`config.mk`:
```
export PLATFORM = asap7
export DESIGN_NAME = hazard_scoreboard
export DESIGN_NICKNAME = d
export VERILOG_FILES = /design/src/rtl/hazard_scoreboard.sv
export SDC_FILE = /design/constraint.sdc
export NUM_CORES = 1
export LEC_CHECK = 0
export BUFFER_PORTS_ARGS = -buffer_cell BUFx2_ASAP7_75t_R
export CORE_ASPECT_RATIO = 1.4
export CORE_UTILIZATION = 50
export CORNER = BC
export CTS_CLUSTER_SIZE = 40
export DETAILED_ROUTE_END_ITERATION = 7
export PLACE_DENSITY = 0.87
export SLEW_MARGIN = 20
export SYNTH_ARGS = -nofsm -noshare
export SYNTH_HDL_FRONTEND = slang
export SYNTH_SLANG_ARGS = --single-unit
```
`constraint.sdc`:
```
# times in ps, capacitances in fF
create_clock -name clk -period 220 [get_ports clk]
set_input_delay 22 -clock clk [delete_from_list [all_inputs] [get_ports clk]]
set_output_delay 22 -clock clk [all_outputs]
set_load 0.5 [all_outputs]
```
`src/rtl/hazard_scoreboard.sv`:
```
// Decode-stage register hazard scoreboard: per-register countdown of in-flight
// writes, interlock in full or load-use-only mode, and one-deep flush undo.
module hazard_scoreboard #(
    parameter int REG_ADDR_W = 3,
    parameter int PIPE_DEPTH = 3,
    parameter int FWD_EN     = 0,
    parameter int CNT_W      = 16
) (
    input  logic                      clk,
    input  logic                      rst_n,
    input  logic                      id_valid,
    input  logic [REG_ADDR_W-1:0]     id_rs,
    input  logic [REG_ADDR_W-1:0]     id_rt,
    input  logic                      id_rs_used,
    input  logic                      id_rt_used,
    input  logic                      id_wr,
    input  logic [REG_ADDR_W-1:0]     id_rd,
    input  logic                      id_is_load,
    input  logic                      flush,
    output logic                      stall,
    output logic [(2**REG_ADDR_W)-1:0] busy,
    output logic [CNT_W-1:0]          stall_cnt
);

    localparam int NUM_REGS = 2**REG_ADDR_W;
    localparam int CW       = $clog2(PIPE_DEPTH + 1);
    localparam logic [CW-1:0] DEPTH = CW'(PIPE_DEPTH);

    logic [CW-1:0]         cnt      [NUM_REGS];
    logic [CW-1:0]         cnt_nxt  [NUM_REGS];
    logic [NUM_REGS-1:0]   ld, ld_nxt;
    logic                  last_vld, last_vld_nxt;
    logic [REG_ADDR_W-1:0] last_rd, last_rd_nxt;
    logic [CW-1:0]         prev_cnt, prev_cnt_nxt;
    logic                  prev_ld, prev_ld_nxt;
    logic [CW-1:0]         restore_cnt;
    logic                  hazard_rs, hazard_rt, issue;

    always_comb begin
        hazard_rs = 1'b0;
        hazard_rt = 1'b0;
        if (FWD_EN != 0) begin
            hazard_rs = id_rs_used && (cnt[id_rs] == DEPTH) && ld[id_rs];
            hazard_rt = id_rt_used && (cnt[id_rt] == DEPTH) && ld[id_rt];
        end else begin
            hazard_rs = id_rs_used && (cnt[id_rs] != '0);
            hazard_rt = id_rt_used && (cnt[id_rt] != '0);
        end
    end

    // stall: combinational request to hold decode this cycle; flush overrides it
    // because the decode instruction is being discarded anyway.
    assign stall = id_valid && !flush && (hazard_rs || hazard_rt);
    assign issue = id_valid && !stall && !flush;

    // Squashed producer: the entry it replaced has aged two edges since the snapshot.
    assign restore_cnt = (prev_cnt > CW'(2)) ? prev_cnt - CW'(2) : '0;

    always_comb begin
        for (int r = 0; r < NUM_REGS; r++) begin
            cnt_nxt[r] = (cnt[r] != '0) ? cnt[r] - CW'(1) : '0;
            ld_nxt[r]  = ld[r] && (cnt[r] > CW'(1));
        end
        last_vld_nxt = 1'b0;
        last_rd_nxt  = last_rd;
        prev_cnt_nxt = prev_cnt;
        prev_ld_nxt  = prev_ld;

        if (issue && id_wr) begin
            prev_cnt_nxt   = cnt[id_rd];
            prev_ld_nxt    = ld[id_rd];
            cnt_nxt[id_rd] = DEPTH;
            ld_nxt[id_rd]  = id_is_load;
            last_vld_nxt   = 1'b1;
            last_rd_nxt    = id_rd;
        end

        if (flush && last_vld) begin
            cnt_nxt[last_rd] = restore_cnt;
            ld_nxt[last_rd]  = prev_ld && (restore_cnt != '0);
        end
    end

    always_ff @(posedge clk or negedge rst_n) begin
        if (!rst_n) begin
            for (int r = 0; r < NUM_REGS; r++) begin
                cnt[r] <= '0;
            end
            ld        <= '0;
            last_vld  <= 1'b0;
            last_rd   <= '0;
            prev_cnt  <= '0;
            prev_ld   <= 1'b0;
            stall_cnt <= '0;
        end else begin
            for (int r = 0; r < NUM_REGS; r++) begin
                cnt[r] <= cnt_nxt[r];
            end
            ld       <= ld_nxt;
            last_vld <= last_vld_nxt;
            last_rd  <= last_rd_nxt;
            prev_cnt <= prev_cnt_nxt;
            prev_ld  <= prev_ld_nxt;
            if (stall && (stall_cnt != '1)) begin
                stall_cnt <= stall_cnt + CNT_W'(1);
            end
        end
    end

    always_comb begin
        busy = '0;
        for (int r = 0; r < NUM_REGS; r++) begin
            busy[r] = (cnt[r] != '0);
        end
    end

endmodule

```
==> summary.md, run 1 <==
| Metric | Value |
|---|---|
| Setup CP Type | reg2reg |
| Largest net degree at the start of global routing | 39 |
| Reg-to-Reg Start | cnt[9] |
| Status | complete, but fails checks |
| CP startpoint kind | register |
| Total power | roughly 0.64 mW |
| DR DRC count | 0 |
| Sink Count | 38 |
| Worst r2r dst | stall_cnt[7] |
| Most common library cells after synthesis | INVx1 (44), DFFASRHQNx1 (38), OR3x1 (30) |
| Worst-path maximum fanout | 14 |
| RSZ-0062 raised after global routing | true |
| Die area | about 110 sq um |
| Crit path DAT | 254 ps |
| Cell variety after synth | 29 |
| Worst Hold Slack | -0.790 ps |
| Hold_buf cts | 0 |
| R2R cell count | 8 |
| Fill count | 337 |
| Routed vias | 2935 |
| GR Util All Layers | under 10% |
| Adder-Cell Fraction of Synth Area | 0% |
| Fin crit period | between 200 and 250 ps |
| Syn Area/Cell | about 0.14 sq um |
| Wirelength per Cell | between 1.5 and 2 um |
| Simple-gate portion of the synthesized area | between 20% and 30% |
| Initial Util | roughly half |
| XOR/XNOR Fraction of Synth Area | a little over 5% |
| PwrDens | between 10000 and 15000 nW/um^2 |
| Final Hold Viols | 3 |
| Top Ports | 42 |
| Required @ worst endpoint | 248 ps |
| Post-synthesis cell count | 260 |
| # nets final | approximately 390 |
| Final core occ | ~67% |
| Flop2flop setup slack | -6 ps |
| Fmax achieved | 4420 MHz |
| Final WS setup | -6.33 ps |
| Die Y | ~12 um |
| Insertion delay to the later sink of the worst-skew pair | 40 ps |
| Worst-Margin Slew | around 130 ps |
| Worst vdd ir | between 0.003 and 0.004 V |
| Main combinational cell family by area after synthesis | simple AND/OR/NAND/NOR gates |
| First-pass DRT Iterations | 4 |
| Clock skew | ~4 ps |
| Global-route track usage on M3 | around a fifth |
| Root Driver | BUFx2 |
| Synthesized area | around 35 sq um |
| Clk slew on worst S/H paths | ~28 ps |
| GR Util M4 | under 10% |
| Die X | just over 9 um |
| Core Area | about 70 sq um |
| Synth area leaders | DFFASRHQNx1 (41%), OR3x1 (7.5%), INVx1 (5.5%) |
| Cts bufs inserted | 5 |
| Fin area | ~46 sq um |
| Grt ovf | 0 |
| H-tree Lvls | 2 |
| Rel. slew slack | between 50% and 60% |
| CP endpoint kind | register |
| GR Layer Usage M2 | between 10% and 20% |
| Number of port buffers | 40 |
| Clock Path Buffers | 2 |
| Sequential area share after synthesis | 41.0% |
| Synth warn | 1 |
| Post-synth top area cell | DFFASRHQNx1 |
| Vias in the first global route | 2799 |
| Ant diodes | 0 |
| Share of post-route cells with drive strength above 1 | 33.1% |
| Vias per Instance | approximately 6.6 |
| FP Rows | 36 |
| Leak pwr | between 20 and 30 nW |
| Hpwl dp | 592 um |
| Most common cell in the netlist | INVx1 |
| Drt total wl | just under 800 um |
| Flop and latch count out of synthesis | 38 |
| Layout area overhead | 29.6% |
| Post-synth top area share | between 40% and 50% |
| Ys async rst share | 100% |
| Initial drt markers | 60 |
| Period utilization | 103% |
| Post-synthesis compound-gate area fraction | about 17% |
| Placed cell area | about 43 sq um |
| Final setup fails | 9 |
| Max-cap violations | 0 |
| CTS tree | done |
| Failing checks | negative hold slack, negative setup slack |
| Global-route layer with the greatest usage | M3 |
| Detail Route Antenna Nets | 0 |
| First-pass GRT wire length | ~1.2 mm |
| Main synth FF type | DFFASRHQNx1 |
| Fin. max-slew vios | 0 |
| GPL Wtd Cong | approximately 0.57 |
| Worst hold path class | in2async |
==> cell families (layout without fill, tap and decap cells) <==
group,Yosys count,in the layout
DFF,38,38
AOI/OAI and AO/OA,48,48
xor gates and xnor gates,11,11
and+or+nand+nor,108,109
buffers and inverters,54,128
other,1,38
==> sequential cells by signal, summed over array words and instances, names as in the netlist <==
| signal | cells |
|---|---|
| cnt | 16 |
| stall_cnt | 16 |
| last_rd | 3 |
| prev_cnt | 2 |
| last_vld | 1 |
==> report_power, final <==
part	leakage (nW)	switching, mW	total, mW	internal (mW)
combinational	21.4	0.109	0.219	0.111
clock	0.663	0.0925	0.177	0.0850
sequential	4.14	0.0249	0.248	0.223
==> metrics by stage <==
step / TNS [ps] / hold slack, ps / instances / setup slack [ps]
after floorplan: 0 / 5.10 / 297 / 5.38
after global placement: 0 / 39.4 / 427 / 5.01
after detailed placement: 0 / 40.6 / 427 / 2.32
after CTS: -7.76 / 1.59 / 438 / -4.76
after global routing: -50.8 / 1.45 / 444 / -10.4
final: -26.4 / -0.790 / 444 / -6.33
==> worst max-delay path: stages (launching register included) <==
cell and delay, ps:
DFFASRHQNx1 50, AND4x1 17, OR3x1 19, OR4x1 24
AND4x2 16, BUFx6f 14, BUFx6f 15, OR4x1 31
XNOR2x2 23
==> cell type report <==
type / count / area, sq um / area share, %
tap: 72 / 2.10 / 4.61
timing repair buffer: 75 / 6.17 / 13.5
clock buffer: 7 / 0.773 / 1.70
sequential: 38 / 14.4 / 31.6
multi-input combinational: 168 / 18.3 / 40.2
inverter: 45 / 2.01 / 4.42
tie: 38 / 1.66 / 3.65
clock inverter: 1 / 0.0875 / 0.192
==> worst max path at each step <==
stage,startpoint,end,depth (start not counted),slack [ps]
after floorplan,cnt[9],stall_cnt[3],7,5
after global placement,stall_cnt[4],stall_cnt[8],6,5
after detailed placement,stall_cnt[3],stall_cnt[8],6,2
after CTS,cnt[7],stall,7,-5
after global routing,cnt[2],stall,7,-10
final,cnt[9],stall_cnt[7],8,-6
==> layout by cell type, fill, tap and decap left out, drive strengths merged <==
cell type,count
XNOR2,11
AND2,6
TIEHI,38
AOI211,4
DFFASRHQN,38
AOI21,4
OAI21,12
OR5,5
OR4,14
NAND2,10
OR3,30
NOR3,2
AND3,15
NOR2,10
OA21,5
AO32,1
AO21,9
INV,46
AND4,11
OR2,1
OA22,13
BUF,82
AND5,5
==> per-layer routing <==
| metal | vias up | wire length (um) |
|---|---|---|
| M3 | 235 | 460 |
| M2 | 1574 | 223 |
| M4 | 26 | 91 |
| M5 | 0 | 21 |
| M6 | 0 | 0 |
| M1 | 1100 | - |
| M7 | - | 0 |
==> what timing repair did <==
action,4_1_cts,5_1_grt
setup buffers,3,5
gates resized for setup,4,2
cloned,0,1
pin swaps,7,8
setup endpoints to repair,2,12
No activity file was read; power rests on OpenSTA's default activity.
==> inputs of run 2 (changes only) <==
--- a/config.mk
+++ b/config.mk
@@ -11,7 +11,7 @@
 export CORNER = BC
 export CTS_CLUSTER_SIZE = 40
 export DETAILED_ROUTE_END_ITERATION = 7
-export PLACE_DENSITY = 0.87
+export PLACE_DENSITY_LB_ADDON = 0.15
 export SLEW_MARGIN = 20
 export SYNTH_ARGS = -nofsm -noshare
 export SYNTH_HDL_FRONTEND = slang
==> summary.md, run 2 (same netlist as run 1, synthesis figures left out) <==
| Metric | Value |
|---|---|
| Status | complete, but fails checks |
| Grt ovf | 0 (unchanged) |
| H-tree Lvls | 2 (unchanged) |
| Hold_buf cts | 0 (unchanged) |
| Drt total wl | 750 um (-5.8%) |
| Setup CP Type | reg2reg |
| Crit path DAT | 253 ps (about the same) |
| Worst-Margin Slew | 124 ps (-7.04 ps) |
| Largest net degree at the start of global routing | 39 (unchanged) |
| Initial Util | 51.5% (unchanged) |
| CP endpoint kind | register |
| Clock Path Buffers | 2 (unchanged) |
| Fill count | 401 (+19%) |
| Fmax achieved | 4410 MHz (-0.14%) |
| Cts bufs inserted | 5 (unchanged) |
| Die area | 108 sq um (unchanged) |
| First-pass DRT Iterations | 3 (-1) |
| Final Hold Viols | 0 (-3) |
| Hpwl dp | 575 um (-2.9%) |
| CTS tree | done |
| Flop2flop setup slack | -7 ps (about the same) |
| Die Y | 11.9 um (unchanged) |
| Sink Count | 38 (unchanged) |
| Worst vdd ir | 0.00389 V (+29%) |
| Multi-input gate area | 18.0 sq um (-1.7%) |
| Worst-path maximum fanout | 7 (-7) |
| Initial drt markers | 38 (-37%) |
| Number of port buffers | 40 (unchanged) |
| Failing checks | negative setup slack |
| Top Ports | 42 (unchanged) |
| Rel. slew slack | 61.2% (+2.2 points) |
| Root Driver | BUFx2 |
| FP Rows | 36 (unchanged) |
| Routed vias | 2814 (-4.1%) |
| Period utilization | 103% (+0.15 points) |
| GR Util All Layers | 8.83% (+0.17 points) |
| RSZ-0062 raised after global routing | true |
| FF+latch area | 14.4 sq um (unchanged) |
| Insertion delay to the later sink of the worst-skew pair | 39 ps (about the same) |
| Clk slew on worst S/H paths | 26 ps (about the same) |
| Layout area overhead | 29.8% (about the same) |
| Commonest cells after routing, fill and taps aside | BUFx2 (46), INVx1 (44), DFFASRHQNx1 (38), TIEHIx1 (38), BUFx3 (33) |
| GPL Wtd Cong | 0.591 (+3.5%) |
| Final WS setup | -6.66 ps (-0.328 ps) |
| Core Area | 68.2 sq um (unchanged) |
| Required @ worst endpoint | 246 ps (about the same) |
| Clock skew | 3.81 ps (-0.0869 ps) |
| Worst hold path class | in2async |
| Vias per Instance | 6.31 (-4.6%) |
| CP startpoint kind | register |
| Wirelength per Cell | 1.68 um (-6.2%) |
| PwrDens | 14000 nW/um^2 (-1.1%) |
| First-pass GRT wire length | 1.19 mm (+0.93%) |
| DP Worst Slack | 3.87 ps (+1.56 ps) |
| DR DRC count | 0 (unchanged) |
| Final setup fails | 10 (+1) |
| Share of post-route cells with drive strength above 1 | 33.2% (+0.091 points) |
| Worst Hold Slack | 0.783 ps (+1.57 ps) |
| Die X | 9.08 um (unchanged) |
| # nets final | 390 (+0.52%) |
| Detail Route Antenna Nets | 0 (unchanged) |
| Biggest registers after layout | cnt: 16 flops, stall_cnt: 16 flops, last_rd: 3 flops |
| Fin crit period | 227 ps (+0.328 ps) |
| Vias in the first global route | 2734 (-2.3%) |
| Max-cap violations | 0 (unchanged) |
| Leading cell type in the layout, fill and taps excluded | BUFx2 |
| Leak pwr | 26.3 nW (+0.45%) |
| Fin. max-slew vios | 0 (unchanged) |
| Ant diodes | 0 (unchanged) |
[run 2: changes by cell type in the layout (fill, tap and decap cells not counted), sizes merged]
| cell | previous run | this run |
|---|---|---|
| BUF | 82 | 86 |
| INV | 46 | 45 |
| NOR3 | 2 | 1 |
[run 2: final cells by class]
type	instances	share of cell area (%)
Inverter	45	4.41
Clock buffer	8	1.86
Timing Repair Buffer	78	14.3
Tie cell	38	3.65
Multi-Input combinational cell	167	39.5
Tap cell	72	4.61
Sequential cell	38	31.6
[run 2: final timing paths]
kind                                   from            end  cells after the start
worst min-delay path                  rst_n  stall_cnt[14]                      1
worst max-delay path                 cnt[8]        cnt[14]                      8
max in group asynchronous             rst_n        cnt[12]                      1
worst max register to register       cnt[8]        cnt[14]                      8
worst min register to register  prev_cnt[1]    prev_cnt[1]                      1
min in group clk                   id_rd[0]     last_rd[0]                      2
[run 2: power by group]
part / leakage [nW] / total [mW] / internal (mW) / switching [mW]
logic: 21.6 / 0.218 / 0.114 / 0.105
registers: 4.14 / 0.248 / 0.223 / 0.0246
clock network: 0.641 / 0.172 / 0.0875 / 0.0847
total: 26.3 / 0.638 / 0.424 / 0.214
[run 2: what timing repair did]
action / CTS / global route
pin swaps: 4 / 3
endpoints found under the setup margin: 1 / 23
cloned: 1 / 1
setup buffers: 3 / 5
resized for setup: 5 / 1
[run 2: worst max-delay path, stage by stage, from the launching register on]
cell,delay [ps]
DFFASRHQNx1,49
AND4x1,24
OR3x1,12
OR4x1,11
AND4x2,29
BUFx3,18
BUFx6f,15
AND5x1,33
OA22x2,20
[run 2: metal layers]
layer,GRT usage (%),vias to the layer above,wire length (um)
M3,21.3,141,431
M7,0,-,0
M6,0,0,0
M1,-,1103,-
M4,3.00,20,63
M2,15.6,1550,234
M5,2.48,0,20
[run 2: through the flow]
step | instances | power [mW] | instance area (sq um) | TNS [ps] | util, %
finish | 446 | 0.638 | 45.6 | -33.6 | 66.8
global route | 446 | 0.657 | 45.6 | -115 | 66.8
CTS | 440 | 0.633 | 45.0 | -27.9 | 66.0
detailed placement | 428 | 0.457 | 43.7 | 0 | 64.0
global placement | 428 | 0.455 | 43.7 | 0 | 64.0
floorplan | 297 | 0.379 | 36.7 | 0 | -
==> inputs of run 3 (changes only) <==
==> constraint.sdc (replaced) <==
# times in ps, capacitances in fF
create_clock -name clk -period 270 [get_ports clk]
set_input_delay 27 -clock clk [delete_from_list [all_inputs] [get_ports clk]]
set_output_delay 27 -clock clk [all_outputs]
set_load 0.5 [all_outputs]
==> summary.md, run 3 (same netlist as run 1, synthesis figures left out) <==
| Metric | Value |
|---|---|
| CP startpoint kind | register |
| Clk slew on worst S/H paths | 26 ps (about the same) |
| Layout area overhead | 19.9% |
| FP Rows | 36 (unchanged) |
| Ant diodes | 0 (unchanged) |
| Wirelength per Cell | 1.77 um (+5.4%) |
| Initial drt markers | 66 (+74%) |
| Sink Count | 38 (unchanged) |
| Flop2flop setup slack | 29 ps (+35 ps) |
| Core Area | 68.2 sq um (unchanged) |
| Leak pwr | 21.5 nW (-18%) |
| Fill count | 393 (-2.0%) |
| Leading cell type in the layout, fill and taps excluded | BUFx2 |
| Rel. slew slack | 60.4% (-0.87 points) |
| H-tree Lvls | 2 (unchanged) |
| Routed vias | 2689 (-4.4%) |
| Final Hold Viols | 0 (unchanged) |
| Fin crit period | approximately 260 ps |
| Crit path DAT | 233 ps (-20 ps) |
| Fin. max-slew vios | 0 (unchanged) |
| Setup CP Type | reg2out |
| DR DRC count | 0 (unchanged) |
| Non-filler cells, final | 414 (-7.2%) |
| Final core occ | 61.7% (-5.1 points) |
| Top Ports | 42 (unchanged) |
| Initial Util | 51.5% (unchanged) |
| FF+latch area | 14.4 sq um (unchanged) |
| Commonest cells after routing, fill and taps aside | BUFx2 (47), INVx1 (44), DFFASRHQNx1 (38), TIEHIx1 (38), OR3x1 (30) |
| Multi-input gate area | 18.0 sq um (about the same) |
| Period utilization | a little over nine tenths |
| Drt total wl | 734 um (-2.1%) |
| PwrDens | 10700 nW/um^2 (-24%) |
| GR Util All Layers | 8.73% (-0.096 points) |
| RSZ-0062 raised after global routing | false |
| Vias per Instance | 6.50 (+2.9%) |
| Required @ worst endpoint | 243 ps (-3 ps) |
| # Post-CTS Setup Buffers | 0 (-3) |
| GPL Wtd Cong | 0.572 (-3.2%) |
| Grt ovf | 0 (unchanged) |
| Clock Path Buffers | 2 (unchanged) |
| Worst hold path class | in2async |
| Worst Hold Slack | 4.64 ps (+3.86 ps) |
| Fmax achieved | 3850 MHz |
| Biggest registers after layout | cnt: 16 flops, stall_cnt: 16 flops, last_rd: 3 flops |
| Die Y | 11.9 um (unchanged) |
| Detail Route Antenna Nets | 0 (unchanged) |
| Final setup fails | 0 (-10) |
| Hpwl dp | 537 um (-6.6%) |
| Cts bufs inserted | 5 (unchanged) |
| Number of port buffers | 40 (unchanged) |
| First-pass DRT Iterations | 4 (+1) |
| Worst-path maximum fanout | 15 (+8) |
| Worst-Margin Slew | 127 ps (+2.79 ps) |
| Final setup TNS | 0 ps (+33.6 ps) |
| Max-cap violations | 0 (unchanged) |
| CTS tree | done |
| Die X | 9.08 um (unchanged) |
| Largest net degree at the start of global routing | 39 (unchanged) |
| Clock skew | 3.56 ps (-0.255 ps) |
| Vias in the first global route | 2526 (-7.6%) |
| First-pass GRT wire length | 1.18 mm (-1.3%) |
| Status | completed |
| CP endpoint kind | output pin |
| Root Driver | BUFx2 |
| Post-Place Cells | 405 (-5.4%) |
| Die area | 108 sq um (unchanged) |
| Share of post-route cells with drive strength above 1 | 26.6% (-6.5 points) |
| Total power | 0.449 mW (-30%) |
| Insertion delay to the later sink of the worst-skew pair | 39 ps (about the same) |
| Worst vdd ir | 0.00301 V (-23%) |
| # nets final | 358 (-8.2%) |
-- run 3: cell count changes in the layout (fill, tap and decap cells not counted), sizes merged --
cell,before,now
AND4,11,12
INV,45,46
BUF,86,52
-- run 3: area by class of cell --
class	instances	share of cell area, %
tap	72	4.98
inverter	45	4.78
clock inverter	1	0.173
timing repair buffer	45	7.96
multi-input combinational	168	42.7
sequential	38	34.2
clock buffer	7	1.21
tie	38	3.95
-- run 3: worst paths after layout --
path	to	cells past startpoint	start
setup / recovery	stall	6	cnt[0]
hold / removal	cnt[3]	1	rst_n
setup reg to reg	stall_cnt[8]	6	stall_cnt[0]
hold reg to reg	prev_cnt[0]	1	prev_cnt[0]
max in group asynchronous	cnt[4]	1	rst_n
min in group clk	last_rd[0]	2	id_rd[0]
-- run 3: critical path, cell delays in order (launching register included) --
cell and delay, ps:
DFFASRHQNx1 61, AND3x1 22, AOI211x1 11, OAI21x1 18, AND4x2 49, NOR2x1 12, BUFx2 17
-- run 3: stage by stage --
step / instance area (sq um) / setup slack, ps
after CTS: 42.1 / 13.4
final: 42.1 / 10.3
after global routing: 42.1 / 2.96
after global placement: 41.4 / 31.5
after floorplan: 36.7 / 55.4
after detailed placement: 41.4 / 29.7
-- run 3: layer usage --
layer	GRT usage, %	wire length, um
M7	0	0
M6	0	0
M5	2.28	17
M4	3.00	73
M3	19.7	399
M2	17.2	244
-- run 3: report_power, final --
part           internal, mW  switching (mW)  leakage (nW)  total (mW)
logic                0.0643          0.0704          17.0       0.135
registers             0.182          0.0271          4.14       0.209
clock network        0.0365          0.0693         0.353       0.106
-- run 3: repair_timing --
item / 4_1_cts / 5_1_grt
endpoints found under the hold margin: 0 / 0
gates resized for setup: 0 / 0
setup endpoints to repair: 1 / 0
hold buffers: 0 / 0
